Note: the PDK is modified. The flow below ran on ASAP7 with modified .lib files, in which the cells' delays, pin capacitances and power were randomly rescaled. The results are therefore not those of the original ASAP7. The other PDK files (.lef, .gds, wire RC) are unchanged.

**src/rtl/boa_peri_timer_if.sv**
```systemverilog
// Peripheral sub-bus: single-cycle register access with combinational ready/rdata.
// The MEM side is the peripheral; CPU is the requester.
interface boa_mem_bus #(
  parameter int alen = 12
) ();
  logic            re;
  logic [3:0]      we;
  logic [alen-1:0] addr;
  logic [31:0]     wdata;
  logic [31:0]     rdata;
  logic            ready;

  modport MEM (input re, we, addr, wdata, output rdata, ready);
  modport CPU (output re, we, addr, wdata, input rdata, ready);
endinterface

```
**src/rtl/boa_peri_timer.sv**
```systemverilog
// Multi-channel down-counting timer with a shared prescaler, periodic/one-shot
// modes, sticky pending flags and registered maskable interrupts.
module boa_peri_timer #(
  parameter int addr      = 'h300,
  parameter int channels  = 4,
  parameter int width     = 32,
  parameter int pre_width = 16
) (
  input  logic                clk,
  input  logic                rst,
  boa_mem_bus.MEM             bus,
  output logic [channels-1:0] irq
);

  localparam logic [3:0]           BASE_HI  = 4'(addr >> 8);
  localparam logic [5:0]           IDX_PRE  = 6'h3C;
  localparam logic [5:0]           IDX_PEND = 6'h3D;
  localparam logic [pre_width-1:0] PRE_ONE  = pre_width'(1);
  localparam logic [width-1:0]     CNT_ONE  = width'(1);

  function automatic logic [31:0] merge(input logic [31:0] old_v,
                                        input logic [31:0] new_v,
                                        input logic [31:0] mask);
    return (old_v & ~mask) | (new_v & mask);
  endfunction

  // ---------------- bus decode ----------------
  logic        hit;
  logic        acc;
  logic        wr;
  logic [5:0]  off;
  logic        is_ch;
  logic [2:0]  sel_ch;
  logic [1:0]  sel_reg;
  logic [31:0] byte_mask;
  logic [31:0] rd_val;
  logic        unused_bits;

  assign off       = bus.addr[7:2];
  assign hit       = (bus.addr[11:8] == BASE_HI);
  assign acc       = hit & (bus.re | (|bus.we));
  assign wr        = hit & (|bus.we);
  assign is_ch     = ~off[5];
  assign sel_ch    = off[4:2];
  assign sel_reg   = off[1:0];
  assign byte_mask = {{8{bus.we[3]}}, {8{bus.we[2]}}, {8{bus.we[1]}}, {8{bus.we[0]}}};
  assign unused_bits = ^bus.addr[1:0];

  // ---------------- prescaler ----------------
  logic [pre_width-1:0] prescale_q, prescale_d;
  logic [pre_width-1:0] pre_cnt_q, pre_cnt_d;
  logic                 prescale_wr;
  logic                 tick;
  logic [31:0]          prescale_m;

  assign prescale_wr = wr & (off == IDX_PRE);
  assign prescale_m  = merge(32'(prescale_q), bus.wdata, byte_mask);

  // A PRESCALE write restarts the count and suppresses the tick of that cycle.
  always_comb begin
    prescale_d = prescale_q;
    pre_cnt_d  = pre_cnt_q + PRE_ONE;
    tick       = 1'b0;
    if (prescale_wr) begin
      prescale_d = prescale_m[pre_width-1:0];
      pre_cnt_d  = '0;
    end else if (pre_cnt_q == prescale_q) begin
      tick      = 1'b1;
      pre_cnt_d = '0;
    end
  end

  always_ff @(posedge clk or negedge rst) begin
    if (!rst) begin
      prescale_q <= '0;
      pre_cnt_q  <= '0;
    end else begin
      prescale_q <= prescale_d;
      pre_cnt_q  <= pre_cnt_d;
    end
  end

  // ---------------- channels ----------------
  logic [31:0]         rd_ctrl [channels];
  logic [31:0]         rd_cnt  [channels];
  logic [31:0]         rd_rld  [channels];
  logic [channels-1:0] pend_vec;

  for (genvar gi = 0; gi < channels; gi++) begin : g_ch
    logic             en_q, en_d;
    logic             os_q, os_d;
    logic             ie_q, ie_d;
    logic             pend_q, pend_d;
    logic             irq_q, irq_d;
    logic [width-1:0] cnt_q, cnt_d;
    logic [width-1:0] rld_q, rld_d;
    logic             sel;
    logic             ctrl_wr, cnt_wr, rld_wr, stat_wr;
    logic             expire;
    logic [31:0]      ctrl_m, cnt_m, rld_m;

    assign sel     = wr & is_ch & (sel_ch == 3'(gi));
    assign ctrl_wr = sel & (sel_reg == 2'd0);
    assign cnt_wr  = sel & (sel_reg == 2'd1);
    assign rld_wr  = sel & (sel_reg == 2'd2);
    assign stat_wr = sel & (sel_reg == 2'd3);

    // A COUNT write in a tick cycle overrides both decrement and expiry;
    // a new expiry beats a simultaneous W1C.
    always_comb begin
      ctrl_m = merge({29'b0, ie_q, os_q, en_q}, bus.wdata, byte_mask);
      cnt_m  = merge(32'(cnt_q), bus.wdata, byte_mask);
      rld_m  = merge(32'(rld_q), bus.wdata, byte_mask);
      en_d   = en_q;
      os_d   = os_q;
      ie_d   = ie_q;
      cnt_d  = cnt_q;
      rld_d  = rld_q;
      expire = 1'b0;
      if (tick && en_q && !cnt_wr) begin
        if (cnt_q != '0) begin
          cnt_d = cnt_q - CNT_ONE;
        end else begin
          expire = 1'b1;
          if (os_q) en_d  = 1'b0;
          else      cnt_d = rld_q;
        end
      end
      if (ctrl_wr) begin
        en_d = ctrl_m[0];
        os_d = ctrl_m[1];
        ie_d = ctrl_m[2];
      end
      if (cnt_wr) cnt_d = cnt_m[width-1:0];
      if (rld_wr) rld_d = rld_m[width-1:0];
      pend_d = (pend_q & ~(stat_wr & bus.we[0] & bus.wdata[0])) | expire;
      irq_d  = pend_q & ie_q;
    end

    always_ff @(posedge clk or negedge rst) begin
      if (!rst) begin
        en_q   <= 1'b0;
        os_q   <= 1'b0;
        ie_q   <= 1'b0;
        pend_q <= 1'b0;
        irq_q  <= 1'b0;
        cnt_q  <= '0;
        rld_q  <= '0;
      end else begin
        en_q   <= en_d;
        os_q   <= os_d;
        ie_q   <= ie_d;
        pend_q <= pend_d;
        irq_q  <= irq_d;
        cnt_q  <= cnt_d;
        rld_q  <= rld_d;
      end
    end

    assign irq[gi]      = irq_q;
    assign pend_vec[gi] = pend_q;
    assign rd_ctrl[gi]  = {29'b0, ie_q, os_q, en_q};
    assign rd_cnt[gi]   = 32'(cnt_q);
    assign rd_rld[gi]   = 32'(rld_q);
  end

  // ---------------- read mux ----------------
  always_comb begin
    rd_val = '0;
    if (is_ch) begin
      for (int i = 0; i < channels; i++) begin
        if (sel_ch == 3'(i)) begin
          case (sel_reg)
            2'd0:    rd_val = rd_ctrl[i];
            2'd1:    rd_val = rd_cnt[i];
            2'd2:    rd_val = rd_rld[i];
            default: rd_val = {31'b0, pend_vec[i]};
          endcase
        end
      end
    end else if (off == IDX_PRE) begin
      rd_val = 32'(prescale_q);
    end else if (off == IDX_PEND) begin
      rd_val = 32'(pend_vec);
    end
  end

  // Zero on no access so the overlay can OR-combine peripherals.
  assign bus.ready = acc;
  assign bus.rdata = acc ? rd_val : 32'h0;

endmodule

```
**src/flat_wrapper.sv**
```systemverilog
// flat-port wrapper written by rule: the top's interface ports become plain ports
module boa_peri_timer_flat 
#(
  parameter int addr      = 'h300,
  parameter int channels  = 4,
  parameter int width     = 32,
  parameter int pre_width = 16
)
  (clk, rst, irq, bus_re, bus_we, bus_addr, bus_wdata, bus_rdata, bus_ready);
  boa_mem_bus #(.alen(12)) bus_i ();
  input  logic clk;
  input  logic rst;
  output logic [channels-1:0] irq;
  input wire logic [$bits(bus_i.re)-1:0] bus_re;
  input wire logic [$bits(bus_i.we)-1:0] bus_we;
  input wire logic [$bits(bus_i.addr)-1:0] bus_addr;
  input wire logic [$bits(bus_i.wdata)-1:0] bus_wdata;
  output wire logic [$bits(bus_i.rdata)-1:0] bus_rdata;
  output wire logic [$bits(bus_i.ready)-1:0] bus_ready;
  assign bus_i.re = bus_re;
  assign bus_i.we = bus_we;
  assign bus_i.addr = bus_addr;
  assign bus_i.wdata = bus_wdata;
  assign bus_rdata = bus_i.rdata;
  assign bus_ready = bus_i.ready;
  boa_peri_timer #(.addr(addr), .channels(channels), .width(width), .pre_width(pre_width)) u_core (.clk(clk), .rst(rst), .bus(bus_i), .irq(irq));
endmodule
```
**config.mk**
```make
export PLATFORM = asap7
export DESIGN_NAME = boa_peri_timer_flat
export DESIGN_NICKNAME = d
export VERILOG_FILES = /design/src/rtl/boa_peri_timer_if.sv /design/src/rtl/boa_peri_timer.sv /design/src/flat_wrapper.sv
export SDC_FILE = /design/constraint.sdc
export NUM_CORES = 1
export LEC_CHECK = 0
export BUFFER_PORTS_ARGS = -buffer_cell BUFx4_ASAP7_75t_R
export CAP_MARGIN = 20
export CORE_UTILIZATION = 55
export CORNER = TC
export CTS_BUF_LIST = BUFx8_ASAP7_75t_R
export CTS_CLUSTER_SIZE = 8
export DETAILED_ROUTE_END_ITERATION = 8
export GPL_ROUTABILITY_DRIVEN = 0
export PLACE_DENSITY = 0.76
export SYNTH_ARGS = -nofsm -noshare
export SYNTH_HDL_FRONTEND = slang
export SYNTH_SLANG_ARGS = --single-unit
export TC_NLDM_LIB_FILES = /design/modified/asap7sc7p5t_AO_RVT_TT_nldm_211120.lib /design/modified/asap7sc7p5t_INVBUF_RVT_TT_nldm_220122.lib /design/modified/asap7sc7p5t_OA_RVT_TT_nldm_211120.lib /design/modified/asap7sc7p5t_SIMPLE_RVT_TT_nldm_211120.lib /design/modified/asap7sc7p5t_SEQ_RVT_TT_nldm_220123.lib
```
**constraint.sdc**
```tcl
# times in ps, capacitances in fF
create_clock -name clk -period 345 [get_ports clk]
set_input_delay 17.25 -clock clk [delete_from_list [all_inputs] [get_ports clk]]
set_output_delay 17.25 -clock clk [all_outputs]
set_load 10 [all_outputs]
```
**asap7_excerpts/config.mk**
```make
# From asap7/config.mk (excerpt)
# A value set with ?= is a default, which the design's own settings replace.
export DONT_USE_CELLS          = *x1p*_ASAP7* *xp*_ASAP7*
export DONT_USE_CELLS          += SDF* ICG*
export IO_PLACER_H             ?= M4
export IO_PLACER_V             ?= M5
export PLACE_DENSITY ?= 0.60
export MIN_ROUTING_LAYER       ?= M2
export MIN_CLK_ROUTING_LAYER   ?= M4
export MAX_ROUTING_LAYER       ?= M7
```
**asap7_excerpts/tech.lef**
```lef
# From asap7/lef/asap7_tech_1x_201209.lef (excerpt)
LAYER M1
  TYPE ROUTING ;
  DIRECTION VERTICAL ;
  PITCH 0.036 ;
  WIDTH 0.018 ;
END M1
LAYER M2
  TYPE ROUTING ;
  DIRECTION HORIZONTAL ;
  WIDTH 0.018 ;
  PITCH 0.045 0.036 ;
END M2
LAYER M3
  TYPE ROUTING ;
  DIRECTION VERTICAL ;
  PITCH 0.036 ;
  WIDTH 0.018 ;
END M3
LAYER M4
  TYPE ROUTING ;
  DIRECTION HORIZONTAL ;
  PITCH 0.048 ;
  WIDTH 0.024 ;
END M4
LAYER M5
  TYPE ROUTING ;
  DIRECTION VERTICAL ;
  PITCH 0.048 ;
  WIDTH 0.024 ;
END M5
LAYER M6
  TYPE ROUTING ;
  DIRECTION HORIZONTAL ;
  PITCH 0.064 ;
  WIDTH 0.032 ;
END M6
LAYER M7
  TYPE ROUTING ;
  DIRECTION VERTICAL ;
  PITCH 0.064 ;
  WIDTH 0.032 ;
  TYPE ROUTING ;
  DIRECTION VERTICAL ;
END M7
# From asap7/lef/asap7sc7p5t_28_R_1x_220121a.lef (excerpt)
SITE asap7sc7p5t
  CLASS CORE ;
  SIZE 0.054 BY 0.270 ;
END asap7sc7p5t
```
**asap7_excerpts/setRC.tcl**
```tcl
# From asap7/setRC.tcl (excerpt)
# Resistance in kohm and capacitance in fF, per um of wire. Final timing uses extracted values instead.
set_layer_rc -layer M2 -resistance 4.62311E-02 -capacitance 1.84542E-01
set_layer_rc -layer M3 -resistance 3.63251E-02 -capacitance 1.53955E-01
set_layer_rc -layer M4 -resistance 2.03083E-02 -capacitance 1.89434E-01
set_layer_rc -layer M5 -resistance 1.93005E-02 -capacitance 1.71593E-01
set_layer_rc -layer M6 -resistance 1.18619E-02 -capacitance 1.76146E-01
set_layer_rc -layer M7 -resistance 1.25311E-02 -capacitance 1.47030E-01
set_wire_rc -signal -resistance 3.23151E-02 -capacitance 1.73323E-01
set_wire_rc -clock -resistance 5.13971E-02 -capacitance 1.44549E-01
```
**asap7_excerpts/modified/cells.lib**
```liberty
/* modified .lib (not the original values) */
/* An excerpt, not the whole library; the values are the modified ones that the flow read. Cells:
   for some kinds of gate, the type with the most instances after synthesis. It also covers part of
   the worst setup path after synthesis. Delay tables are given for some arcs of that path, cut to
   the rows and columns near its slews and loads. Where several tables fit an arc's edges, the
   slowest sets its delay; tables that set no delay on this path are left out. The other tables are
   samples, cut to their first index points. Units and nominal conditions, the same in each file,
   are given once. Everything else is left out. */
/* /design/modified/asap7sc7p5t_AO_RVT_TT_nldm_211120.lib (modified) */
library (asap7sc7p5t_AO_RVT_TT_nldm_211120) {
  delay_model : table_lookup;
  capacitive_load_unit (1,ff);
  leakage_power_unit : "1pW";
  time_unit : "1ps";
  voltage_unit : "1V";
  input_threshold_pct_fall : 50;
  input_threshold_pct_rise : 50;
  nom_voltage : 0.7;
  output_threshold_pct_fall : 50;
  output_threshold_pct_rise : 50;
  slew_lower_threshold_pct_fall : 10;
  slew_lower_threshold_pct_rise : 10;
  slew_upper_threshold_pct_fall : 90;
  slew_upper_threshold_pct_rise : 90;
  lu_table_template (delay_template_7x7_x1) {
    variable_1 : input_net_transition;
    variable_2 : total_output_net_capacitance;
  }
  cell (AO21x1_ASAP7_75t_R) {
    area : 0.08748;
    leakage_power () {
      value : 77.6531;
    }
    pin (Y) {
      direction : output;
      function : "(A1 * A2) + (B)";
    }
    pin (A1) {
      direction : input;
      capacitance : 0.44482;
      rise_capacitance : 0.44482;
      fall_capacitance : 0.437983;
    }
    pin (A2) {
      direction : input;
      capacitance : 0.456016;
      rise_capacitance : 0.456016;
      fall_capacitance : 0.455688;
    }
    pin (B) {
      direction : input;
      capacitance : 0.45659;
      rise_capacitance : 0.451608;
      fall_capacitance : 0.45659;
    }
  }
  cell (AO32x1_ASAP7_75t_R) {
    area : 0.11664;
    pin (Y) {
      direction : output;
      function : "(A1 * A2 * A3) + (B1 * B2)";
      timing () {
        related_pin : "B1";
        timing_sense : positive_unate;
        timing_type : combinational;
        when : "(A1 * A2 * !A3 * B2)";
        cell_rise (delay_template_7x7_x1) {
          index_1 ("10, 20, 40");
          index_2 ("0.72, 1.44");
          values ( \
            "21.7138, 25.2358", \
            "24.4686, 27.9602", \
            "29.4384, 32.9995" \
          );
        }
      }
    }
    pin (A1) {
      direction : input;
      capacitance : 0.401919;
      rise_capacitance : 0.398809;
      fall_capacitance : 0.401919;
    }
    pin (A2) {
      direction : input;
      capacitance : 0.333498;
      rise_capacitance : 0.333498;
      fall_capacitance : 0.330546;
    }
    pin (A3) {
      direction : input;
      capacitance : 0.372262;
      rise_capacitance : 0.372262;
      fall_capacitance : 0.368841;
    }
    pin (B1) {
      direction : input;
      capacitance : 0.354441;
      rise_capacitance : 0.354441;
      fall_capacitance : 0.35443;
    }
    pin (B2) {
      direction : input;
      capacitance : 0.320906;
      rise_capacitance : 0.320906;
      fall_capacitance : 0.316379;
    }
  }
}
/* /design/modified/asap7sc7p5t_INVBUF_RVT_TT_nldm_220122.lib (modified) */
library (asap7sc7p5t_INVBUF_RVT_TT_nldm_211120) {
  lu_table_template (delay_template_7x7_x1) {
    variable_1 : input_net_transition;
    variable_2 : total_output_net_capacitance;
  }
  cell (BUFx2_ASAP7_75t_R) {
    area : 0.0729;
    leakage_power () {
      value : 102.319;
    }
    pin (Y) {
      direction : output;
      function : "A";
    }
    pin (A) {
      direction : input;
      capacitance : 0.507565;
      rise_capacitance : 0.507565;
      fall_capacitance : 0.507518;
    }
  }
  cell (BUFx3_ASAP7_75t_R) {
    area : 0.08748;
    pin (Y) {
      direction : output;
      function : "A";
      timing () {
        related_pin : "A";
        timing_sense : positive_unate;
        timing_type : combinational;
        cell_rise (delay_template_7x7_x1) {
          index_1 ("5, 10, 20");
          index_2 ("1.44, 2.88, 5.76");
          values ( \
            "19.0165, 22.0013, 27.2357", \
            "21.2139, 24.1838, 29.415", \
            "25.2951, 28.2355, 33.4316" \
          );
        }
      }
    }
    pin (A) {
      direction : input;
      capacitance : 0.59811;
      rise_capacitance : 0.59811;
      fall_capacitance : 0.598088;
    }
  }
  cell (INVx1_ASAP7_75t_R) {
    area : 0.04374;
    leakage_power () {
      value : 27.6258;
    }
    pin (Y) {
      direction : output;
      function : "!A";
      timing () {
        related_pin : "A";
        timing_sense : negative_unate;
        timing_type : combinational;
        cell_rise (delay_template_7x7_x1) {
          index_1 ("5, 10");
          index_2 ("0.72, 1.44, 2.88");
          values ( \
            "5.18036, 7.38094, 11.6816", \
            "6.52452, 8.71193, 12.9847" \
          );
        }
      }
    }
    pin (A) {
      direction : input;
      capacitance : 0.452547;
      rise_capacitance : 0.452547;
      fall_capacitance : 0.452342;
    }
  }
}
/* /design/modified/asap7sc7p5t_OA_RVT_TT_nldm_211120.lib (modified) */
library (asap7sc7p5t_OA_RVT_TT_nldm_211120) {
  lu_table_template (delay_template_7x7_x1) {
    variable_1 : input_net_transition;
    variable_2 : total_output_net_capacitance;
  }
  power_lut_template (power_template_7x7_x1) {
    variable_1 : input_transition_time;
    variable_2 : total_output_net_capacitance;
  }
  cell (OA21x2_ASAP7_75t_R) {
    area : 0.10206;
    leakage_power () {
      value : 96.0239;
    }
    pin (Y) {
      direction : output;
      function : "(A1 * B) + (A2 * B)";
      timing () {
        related_pin : "A1";
        timing_sense : positive_unate;
        timing_type : combinational;
        cell_rise (delay_template_7x7_x1) {
          index_1 ("5, 10");
          index_2 ("1.44, 2.88");
          values ( \
            "19.3521, 22.7357", \
            "20.7475, 24.1287" \
          );
        }
      }
      internal_power () {
        related_pin : "B";
        when : "(!A1 * A2)";
        rise_power (power_template_7x7_x1) {
          index_1 ("5, 10, 20");
          index_2 ("1.44, 2.88");
          values ( \
            "0.0961139, 0.100759", \
            "0.0940649, 0.0985695", \
            "0.0917493, 0.0938347" \
          );
        }
      }
    }
    pin (A1) {
      direction : input;
      capacitance : 0.549137;
      rise_capacitance : 0.541674;
      fall_capacitance : 0.549137;
    }
    pin (A2) {
      direction : input;
      capacitance : 0.579042;
      rise_capacitance : 0.578085;
      fall_capacitance : 0.579042;
    }
    pin (B) {
      direction : input;
      capacitance : 0.566927;
      rise_capacitance : 0.566927;
      fall_capacitance : 0.55946;
    }
  }
}
/* /design/modified/asap7sc7p5t_SIMPLE_RVT_TT_nldm_211120.lib (modified) */
library (asap7sc7p5t_SIMPLE_RVT_TT_nldm_211120) {
  lu_table_template (delay_template_7x7_x1) {
    variable_1 : input_net_transition;
    variable_2 : total_output_net_capacitance;
  }
  power_lut_template (power_template_7x7_x1) {
    variable_1 : input_transition_time;
    variable_2 : total_output_net_capacitance;
  }
  cell (AND3x1_ASAP7_75t_R) {
    area : 0.08748;
    leakage_power () {
      value : 53.4028;
    }
    pin (Y) {
      direction : output;
      function : "(A * B * C)";
    }
    pin (A) {
      direction : input;
      capacitance : 0.442316;
      rise_capacitance : 0.441827;
      fall_capacitance : 0.442316;
    }
    pin (B) {
      direction : input;
      capacitance : 0.414761;
      rise_capacitance : 0.414761;
      fall_capacitance : 0.405826;
    }
    pin (C) {
      direction : input;
      capacitance : 0.414217;
      rise_capacitance : 0.414217;
      fall_capacitance : 0.404458;
    }
  }
  cell (AND5x2_ASAP7_75t_R) {
    area : 0.2916;
    pin (Y) {
      direction : output;
      function : "(A * B * C * D * E)";
      timing () {
        related_pin : "E";
        timing_sense : positive_unate;
        timing_type : combinational;
        cell_rise (delay_template_7x7_x1) {
          index_1 ("10, 20");
          index_2 ("5.76, 11.52");
          values ( \
            "41.1619, 51.7929", \
            "42.6941, 53.3259" \
          );
        }
      }
    }
    pin (A) {
      direction : input;
      capacitance : 0.748061;
      rise_capacitance : 0.74367;
      fall_capacitance : 0.748061;
    }
    pin (B) {
      direction : input;
      capacitance : 0.711728;
      rise_capacitance : 0.711728;
      fall_capacitance : 0.686123;
    }
    pin (C) {
      direction : input;
      capacitance : 0.733363;
      rise_capacitance : 0.733363;
      fall_capacitance : 0.707265;
    }
    pin (D) {
      direction : input;
      capacitance : 0.710713;
      rise_capacitance : 0.710713;
      fall_capacitance : 0.68001;
    }
    pin (E) {
      direction : input;
      capacitance : 0.701201;
      rise_capacitance : 0.701201;
      fall_capacitance : 0.671698;
    }
  }
  cell (NAND2x1_ASAP7_75t_R) {
    area : 0.08748;
    leakage_power () {
      value : 59.3031;
    }
    pin (Y) {
      direction : output;
      function : "(!A) + (!B)";
      timing () {
        related_pin : "A";
        timing_sense : negative_unate;
        timing_type : combinational;
        cell_rise (delay_template_7x7_x1) {
          index_1 ("5, 10");
          index_2 ("0.72, 1.44, 2.88");
          values ( \
            "7.67905, 9.87256, 14.1509", \
            "8.94845, 11.214, 15.478" \
          );
        }
      }
      internal_power () {
        related_pin : "B";
        rise_power (power_template_7x7_x1) {
          index_1 ("5, 10, 20");
          index_2 ("0.72, 1.44, 2.88");
          values ( \
            "0.116337, 0.120965, 0.124713", \
            "0.11176, 0.115386, 0.11958", \
            "0.107233, 0.109991, 0.11417" \
          );
        }
      }
    }
    pin (A) {
      direction : input;
      capacitance : 1.00008;
      rise_capacitance : 1.00008;
      fall_capacitance : 0.963511;
    }
    pin (B) {
      direction : input;
      capacitance : 1.00023;
      rise_capacitance : 0.998731;
      fall_capacitance : 1.00023;
    }
  }
  cell (NOR2x1_ASAP7_75t_R) {
    area : 0.08748;
    leakage_power () {
      value : 40.2108;
    }
    pin (Y) {
      direction : output;
      function : "(!A * !B)";
    }
    pin (A) {
      direction : input;
      capacitance : 0.921251;
      rise_capacitance : 0.886644;
      fall_capacitance : 0.921251;
    }
    pin (B) {
      direction : input;
      capacitance : 0.935806;
      rise_capacitance : 0.935806;
      fall_capacitance : 0.933533;
    }
  }
  cell (NOR2x2_ASAP7_75t_R) {
    area : 0.1458;
    pin (Y) {
      direction : output;
      function : "(!A * !B)";
      timing () {
        related_pin : "A";
        timing_sense : negative_unate;
        timing_type : combinational;
        cell_rise (delay_template_7x7_x1) {
          index_1 ("10, 20, 40");
          index_2 ("1.44, 2.88, 5.76, 11.52");
          values ( \
            "14.1022, 17.8551, 25.2281, 39.7848", \
            "17.169, 21.3609, 28.7896, 43.4035", \
            "21.2623, 26.2943, 35.0823, 50.2734" \
          );
        }
      }
    }
    pin (A) {
      direction : input;
      capacitance : 1.77633;
      rise_capacitance : 1.71363;
      fall_capacitance : 1.77633;
    }
    pin (B) {
      direction : input;
      capacitance : 1.88676;
      rise_capacitance : 1.88676;
      fall_capacitance : 1.88004;
    }
  }
  cell (OR3x1_ASAP7_75t_R) {
    area : 0.08748;
    leakage_power () {
      value : 39.5146;
    }
    pin (Y) {
      direction : output;
      function : "(A) + (B) + (C)";
      timing () {
        related_pin : "A";
        timing_sense : positive_unate;
        timing_type : combinational;
        cell_rise (delay_template_7x7_x1) {
          index_1 ("5, 10, 20");
          index_2 ("0.72, 1.44");
          values ( \
            "9.71243, 11.9464", \
            "10.9357, 13.1655", \
            "13.0344, 15.2696" \
          );
        }
      }
    }
    pin (A) {
      direction : input;
      capacitance : 0.479122;
      rise_capacitance : 0.479122;
      fall_capacitance : 0.477424;
    }
    pin (B) {
      direction : input;
      capacitance : 0.44798;
      rise_capacitance : 0.438812;
      fall_capacitance : 0.44798;
    }
    pin (C) {
      direction : input;
      capacitance : 0.448212;
      rise_capacitance : 0.438188;
      fall_capacitance : 0.448212;
    }
  }
  cell (TIEHIx1_ASAP7_75t_R) {
    area : 0.04374;
    leakage_power () {
      value : 0.394575;
    }
    pin (H) {
      direction : output;
      function : "1";
    }
  }
  cell (XNOR2x2_ASAP7_75t_R) {
    area : 0.16038;
    leakage_power () {
      value : 106.442;
    }
    pin (Y) {
      direction : output;
      function : "(A * B) + (!A * !B)";
      timing () {
        related_pin : "A";
        timing_sense : positive_unate;
        timing_type : combinational;
        when : "B";
        cell_rise (delay_template_7x7_x1) {
          index_1 ("5, 10");
          index_2 ("1.44, 2.88, 5.76");
          values ( \
            "17.8753, 20.892, 26.0726", \
            "18.8178, 21.8341, 27.0158" \
          );
        }
      }
    }
    pin (A) {
      direction : input;
      capacitance : 0.836483;
      rise_capacitance : 0.832818;
      fall_capacitance : 0.836483;
    }
    pin (B) {
      direction : input;
      capacitance : 0.808699;
      rise_capacitance : 0.808699;
      fall_capacitance : 0.718762;
    }
  }
}
/* /design/modified/asap7sc7p5t_SEQ_RVT_TT_nldm_220123.lib (modified) */
library (asap7sc7p5t_SEQ_RVT_TT_nldm_220123) {
  lu_table_template (delay_template_7x7) {
    variable_1 : input_net_transition;
    variable_2 : total_output_net_capacitance;
  }
  power_lut_template (passive_power_template_7x1) {
    variable_1 : input_transition_time;
  }
  cell (DFFASRHQNx1_ASAP7_75t_R) {
    area : 0.37908;
    leakage_power () {
      value : 164.476;
    }
    pin (QN) {
      direction : output;
      function : "IQN";
      timing () {
        related_pin : "CLK";
        timing_sense : non_unate;
        timing_type : rising_edge;
        cell_rise (delay_template_7x7) {
          index_1 ("5, 10");
          index_2 ("2.88, 5.76");
          values ( \
            "60.4515, 73.5711", \
            "62.0593, 75.1797" \
          );
        }
      }
    }
    pin (CLK) {
      direction : input;
      capacitance : 0.449012;
      rise_capacitance : 0.449012;
      fall_capacitance : 0.447263;
      internal_power () {
        when : "(!D * !RESETN * !SETN * !QN)";
        rise_power (passive_power_template_7x1) {
          index_1 ("5, 10");
          values ( \
            "0.18691, 0.184876" \
          );
        }
      }
    }
    pin (D) {
      direction : input;
      capacitance : 0.544829;
      rise_capacitance : 0.544829;
      fall_capacitance : 0.541992;
    }
    pin (RESETN) {
      direction : input;
      capacitance : 0.717596;
      rise_capacitance : 0.717596;
      fall_capacitance : 0.715204;
    }
    pin (SETN) {
      direction : input;
      capacitance : 1.04707;
      rise_capacitance : 1.04492;
      fall_capacitance : 1.04707;
    }
    ff (IQN,IQNN) {
      clear : "!SETN";
      clocked_on : "CLK";
      next_state : "!D";
      preset : "!RESETN";
    }
  }
}
```
The following results are with the modified .lib, not the original.
Word level (Yosys, flattened, before mapping) --
Cells that the tools add are included.
Word-level totals: register bits 308, input bits 51, output and inout port bits 37
Operators by class: add/sub/neg operators 5, equal/unequal tests 18, mux-type cells 56, bitwise operators 78, reduce and logical (&&, ||, !) cells 39
Operator list (count):
- $mux W32 | 23
- $pmux W32 S3 | 4
- $and A32 B32 Y32 | 9
- $or A32 B32 Y32 | 8
- $reduce_bool A32 Y1 | 4
- $sub A32 B1 Y32 const B | 4
- $and A1 B1 Y1 | 40
- $mux W16 | 2
- $not A32 Y32 | 1
- $mux W1 | 26
- $reduce_bool A2 Y1 | 12
- $add A16 B1 Y16 const B | 1
- $and A16 B16 Y16 | 1
- $eq A16 B16 Y1 | 1
- $or A16 B16 Y16 | 1
- $and A3 B3 Y3 | 4
- $eq A6 B6 Y1 const B | 2
- $ne A3 B3 Y1 const B | 4
- $or A3 B3 Y3 | 4
- $reduce_and A3 Y1 | 4
- $logic_and A1 B1 Y1 | 8
- $ne A2 B1 Y1 const B | 4
- $reduce_and A2 Y1 | 4
- $eq A3 B2 Y1 const B | 2
- other kinds (11) | 23

Longest topological paths before layout --
depth after elaboration 10, mapped depth 11

Worst setup path after synthesis --
OpenSTA, ideal clock, no wires.
path kind register -> register, start point reg u_core.g_ch[3].cnt_q[1], end point reg u_core.g_ch[3].cnt_q[21], setup time 17.4 ps, data arrival time 315.7 ps, required time 327.6 ps, setup slack 11.9 ps, stages on the path, launching flop included 10, buffers on the path 2, cell sequence DFFASRHQNx1 -> AND5x1 -> AND5x2 -> AND5x2 -> NOR2x2 -> AND2x4 -> BUFx12f -> NOR2x2 -> AO32x1 -> BUFx3
On the way: longest elaborated chain between the ends 4, elaborated cells between the ends (all ways) 7, classes of those cells add/sub (1); eq/ne (1); mux (3); reduce/logical (2)
Ends and longest elaborated chain:
- start, declared | RTL line boa_peri_timer.sv:95 | logic [width-1:0] cnt_q, cnt_d;
- start signal, assigned | RTL line boa_peri_timer.sv:155 | cnt_q <= cnt_d;
- $sub A32 B1 Y32 / $reduce_bool A32 Y1 (equally long branches) | RTL line boa_peri_timer.sv:122, boa_peri_timer.sv:121
- $mux W32 | RTL line boa_peri_timer.sv:121 | if (cnt_q != '0) begin
- $mux W32 | RTL line boa_peri_timer.sv:120 | if (tick && en_q && !cnt_wr) begin
- $mux W32 | RTL line boa_peri_timer.sv:134 | if (cnt_wr) cnt_d = cnt_m[width-1:0];
Parallel ways exist; a longest one is shown, timed or not. The select of a mux whose other input is x is not followed. A chain may end at the register's enable or synchronous reset.

Final worst setup path --
start point reg u_core.g_ch[0].rld_q[1], end point out bus_rdata[1]
On the way: longest elaborated chain between the ends 7
Ends and longest elaborated chain:
- start, declared | RTL line boa_peri_timer.sv:96 | logic [width-1:0] rld_q, rld_d;
- start signal, assigned | RTL line boa_peri_timer.sv:156 | rld_q <= rld_d;
- $pmux W32 S3 | RTL line boa_peri_timer.sv:173 | case (sel_reg)
- $mux W32 (4 in a row) | RTL line boa_peri_timer.sv:172 | if (sel_ch == 3'(i)) begin
- $mux W32 | RTL line boa_peri_timer.sv:170 | if (is_ch) begin
- $mux W32 | RTL line boa_peri_timer.sv:190 | assign bus.rdata = acc ? rd_val : 32'h0;
- end, declared | RTL line flat_wrapper.sv:18 | output wire logic [$bits(bus_i.rdata)-1:0] bus_rdata;
Every way passes these cells.

The excerpt's cells in the synthesized netlist --
Cells by type:
- DFFASRHQNx1 | count 308, area 116.757 um^2
- NAND2x1 | count 230, area 20.120 um^2
- AO21x1 | count 222, area 19.421 um^2
- OA21x2 | count 203, area 20.718 um^2
- BUFx2 | count 174, area 12.685 um^2
- INVx1 | count 137, area 5.992 um^2
- AND3x1 | count 120, area 10.498 um^2
- NOR2x1 | count 68, area 5.949 um^2
- XNOR2x2 | count 50, area 8.019 um^2
- AO32x1 | count 46, area 5.365 um^2
- OR3x1 | count 43, area 3.762 um^2
- BUFx3 | count 35, area 3.062 um^2
- NOR2x2 | count 6, area 0.875 um^2
- AND5x2 | count 3, area 0.875 um^2
- TIEHIx1 | count 1, area 0.044 um^2
- types not in the excerpt (32) | count 714, area 88.792 um^2
- all cells | count 2360, area 322.932 um^2

Cell delays on the worst setup path before layout --
OpenSTA, ideal clock, no wires.
Launch: path kind register -> register, launch clock arrival 0.0 ps
Arcs:
- DFFASRHQNx1 | timing arc CLK->QN, edge in and out rise->rise, input transition 0.0 ps, fanout 6, load capacitance 4.12 fF, cell delay 64.5 ps, arrival at the output 64.5 ps
- AND5x1 | timing arc A->Y, edge in and out rise->rise, input transition 46.2 ps, fanout 9, load capacitance 4.53 fF, cell delay 48.6 ps, arrival at the output 113.2 ps
- AND5x2 | timing arc C->Y, edge in and out rise->rise, input transition 39.8 ps, fanout 4, load capacitance 2.34 fF, cell delay 38.2 ps, arrival at the output 151.4 ps
- AND5x2 | timing arc E->Y, edge in and out rise->rise, input transition 17.1 ps, fanout 1, load capacitance 1.89 fF, cell delay 35.1 ps, arrival at the output 186.5 ps
- NOR2x2 | timing arc B->Y, edge in and out rise->fall, input transition 15.5 ps, fanout 5, load capacitance 3.38 fF, cell delay 18.5 ps, arrival at the output 205.0 ps
- AND2x4 | timing arc B->Y, edge in and out fall->fall, input transition 28.7 ps, fanout 2, load capacitance 4.00 fF, cell delay 22.3 ps, arrival at the output 227.3 ps
- BUFx12f | timing arc A->Y, edge in and out fall->fall, input transition 10.0 ps, fanout 10, load capacitance 7.38 fF, cell delay 23.3 ps, arrival at the output 250.6 ps
- NOR2x2 | timing arc A->Y, edge in and out fall->rise, input transition 11.9 ps, fanout 5, load capacitance 3.35 fF, cell delay 19.7 ps, arrival at the output 270.3 ps
- AO32x1 | timing arc B1->Y, edge in and out rise->rise, input transition 25.9 ps, fanout 1, load capacitance 0.60 fF, cell delay 25.4 ps, arrival at the output 295.7 ps
- BUFx3 | timing arc A->Y, edge in and out rise->rise, input transition 11.7 ps, fanout 1, load capacitance 0.54 fF, cell delay 20.1 ps, arrival at the output 315.7 ps
At the end point: data arrival time 315.7 ps, required time 327.6 ps, setup slack 11.9 ps

The following results are with the modified .lib, not the original.
==> results by group <==
Status
  • Outcome: finished with violations
  • Failing checks: setup timing

Global routing
  • Total Routing Usage GR: 16.3%
  • Largest net degree at the start of global routing: 70
  • Grt total ovfl: 0
  • First-pass GRT wire length: about 14 mm
  • Vias in the first global route: ~24k

Critical path
  • Crit path max fanout: 2
  • CP peak stage delay: 60 ps
  • Crit path cell chain: NAND2x1 > OA211x2 > AO21x1 > AO22x2 > AOI221x1 > OA222x2 > NOR2x2 > BUFx6f
  • Buf/Inv on CP: 1
  • WP data arrival: 357 ps
  • CP required: around 330 ps
  • WS Path Type: flip-flop to output pin
  • Critical path's slowest cell: DFFASRHQNx1
  • Crit end category: output pin
  • Delay-heaviest family, CP: compound AO/OA/AOI/OAI gates
  • CP Launch Type: flip-flop

Routing
  • DRC errors left: 0
  • Vias post-DR: ~28k
  • Initial DRC count: a little over 800
  • DR vias/cell: 8.96
  • WL final: 9.70 mm
  • DR WL/cell: roughly 3.2 um
  • Final ANT Viol Nets: 0
  • Drt first pass iters: 4

Yosys
  • Mapped Area: 323 um2
  • Yosys top cell area share: 36.2%
  • Synth warnings: 1
  • Sequential area share after synthesis: approximately 36%
  • Mean Syn Cell Area: 0.137 um2
  • Yosys reg bits: 308
  • Gate Count Post-Synth: roughly 2.4k
  • Area contributors post-synth: DFFASRHQNx1 (36%), OA21x2 (6.4%), NAND2x1 (6.2%)
  • FFs w/ async S/R, synth: between 90% and 100%
  • Cell taking the most area after synthesis: DFFASRHQNx1
  • Top_reg_cell synth: DFFASRHQNx1
  • Unique cell type count in the Yosys netlist: 47

Placed design
  • HPWL Detailed: 6.96 mm
  • Port bufs: 85
  • Dpl cells: 2889

STA
  • Rel. slew slack: between 30% and 40%
  • Fmax: 2.67 GHz
  • Setup WS post-layout: -29.3 ps
  • Final worst path period share: 108%
  • Worst Skew: 7.57 ps
  • RSZ-0062 raised after global routing: yes
  • Post-route setup TNS: -322 ps
  • Final Max Tran Viols: 0
  • Final min period: ~370 ps
  • Slew @ Worst Pin: 223 ps
  • Min Hold Slack: approximately 5.5 ps
  • Final-report setup violation count: 28
  • Endpoints failing hold: 0

Layout
  • Core Util, Final: 63.7%
  • Post-Layout Cell Count: 3077
  • Antenna fix cells: 0
  • Nets@finish: 2945
  • Area growth, synth to finish: 14.7%
  • Share of layout cells above drive strength 1: 32.8%

Pwr
  • Final Power: 1.64 mW
  • Pwr dens: 4420 nW/um2
  • Leak: 212 nW
  • Peak VDD IR: 2.32 mV

Clock network
  • Clock Path Buffers: 3
  • Clk pin slew, worst setup/hold paths: approximately 16 ps
  • Maximum level of the CTS H-tree: 2
  • CTS tree: done
  • CTS Root Cell: BUFx8
  • Inserted Clock Buffers: 44
  • Worst-Skew Late Latency: 113 ps
  • CTS sink cnt: around 300

Floorplanning
  • Die Y: 26.2 um
  • Top Ports: 88
  • Core area: 581 um2
  • Row count: 89
  • Die W: between 20 and 30 um
  • DIE AREA: about 700 um2
  • Starting Density: between 50% and 60%

Job
  • # Max-Cap Violations: 0

Worst hold path
  • Worst Hold Class: primary input to flip-flop
## timing repair
action,CTS,global route
endpoints found under the setup margin,24,48
hold endpoints to repair,499,16
pin swaps,6,5
hold buffers,103,7
setup buffers,16,13
## Yosys cell counts (13+ instances only)
| cell type | instances |
|---|---|
| OR2x2 | 33 |
| OAI21x1 | 53 |
| OR3x1 | 43 |
| AO221x1 | 13 |
| AND5x1 | 31 |
| AO32x1 | 46 |
| AO22x1 | 82 |
| INVx1 | 137 |
| OA211x2 | 55 |
| AND4x1 | 65 |
| BUFx3 | 35 |
| OA21x2 | 203 |
| DFFASRHQNx1 | 308 |
| NOR2x1 | 68 |
| AO21x1 | 222 |
| AND3x1 | 120 |
| XNOR2x2 | 50 |
| AOI21x1 | 56 |
| BUFx2 | 174 |
| OAI22x1 | 123 |
| AND2x2 | 80 |
| NAND2x1 | 230 |
| XOR2x2 | 37 |
## where the power goes
| part | internal, mW | switching (mW) | leakage [nW] |
|---|---|---|---|
| Combinational | 0.117 | 0.205 | 172 |
| Sequential | 0.582 | 0.0236 | 32.0 |
| Clock | 0.323 | 0.385 | 8.18 |
## routing by layer
layer	routed length (um)	track usage, %	vias to the layer above
M2	2990	36.7	15140
M6	2	0	8
M5	420	4.63	12
M7	27	0.370	-
M4	1500	5.25	334
M3	4760	33.2	2815
M1	-	-	9251
## tightest hold or removal path, cell delays in order
cell,delay (ps)
BUFx2,18
BUFx4,30
BUFx2,39
AO21x1,26
## worst paths after layout
kind	start	endpoint	slack (ps)	cells past startpoint
hold reg to reg	u_core.g_ch[0].rld_q[8]	u_core.g_ch[0].rld_q[8]	62	2
setup reg to reg	u_core.g_ch[1].cnt_q[3]	u_core.g_ch[1].cnt_q[8]	0.6	8
max in group asynchronous	rst	u_core.g_ch[0].rld_q[19]	246	5
setup / recovery	u_core.g_ch[0].rld_q[1]	bus_rdata[1]	-29	8
hold / removal	bus_wdata[2]	u_core.g_ch[1].ie_q	5	4
min in group asynchronous	rst	u_core.g_ch[2].rld_q[16]	11	5
## per-stage QoR
stage	setup WS (ps)	instance area (um2)
6_report	-29.3	371
5_1_grt	-40.4	371
4_1_cts	-35.1	367
3_5_place_dp	2.60	350
3_3_place_gp	9.60	350
2_1_floorplan	11.9	336
## cell usage in the layout, fill, tap and decap left out, types with 80 or more instances in the layout
master / Yosys / routed
AND2x2: 80 / 80
AND3x1: 120 / 119
AO21x1: 222 / 222
AO22x1: 82 / 80
BUFx2: 174 / 109
BUFx3: 35 / 173
DFFASRHQNx1: 308 / 308
INVx1: 137 / 139
NAND2x1: 230 / 230
OA21x2: 203 / 203
OAI22x1: 123 / 123
TIEHIx1: 1 / 308
## registers in the layout, indices dropped and copies added, names as in the netlist
name / cells
u_core.g_ch.cnt_q: 128
u_core.g_ch.rld_q: 128
u_core.pre_cnt_q: 16
u_core.prescale_q: 16
u_core.g_ch.en_q: 4
u_core.g_ch.ie_q: 4
u_core.g_ch.irq_q: 4
u_core.g_ch.os_q: 4
u_core.g_ch.pend_q: 4
## logic make-up after synthesis
family | share of synthesized area [%]
xor+xnor | 4.32
other cells | 0.0135
compound gates | 31.4
flops | 36.2
simple gates | 20.7
buf+inv | 7.36
## area by class of cell
type                    instances  area (um2)
repair buffers                403        38.2
clock inverters                 7       0.525
clock buffers                  44        7.70
inverters                     137        6.02
tie cells                     308        13.5
well taps                     178        5.19
fillers                      2951         211
multi-input cells            1692         183
flip-flops and latches        308         117
No activity file was read; power rests on OpenSTA's default activity.
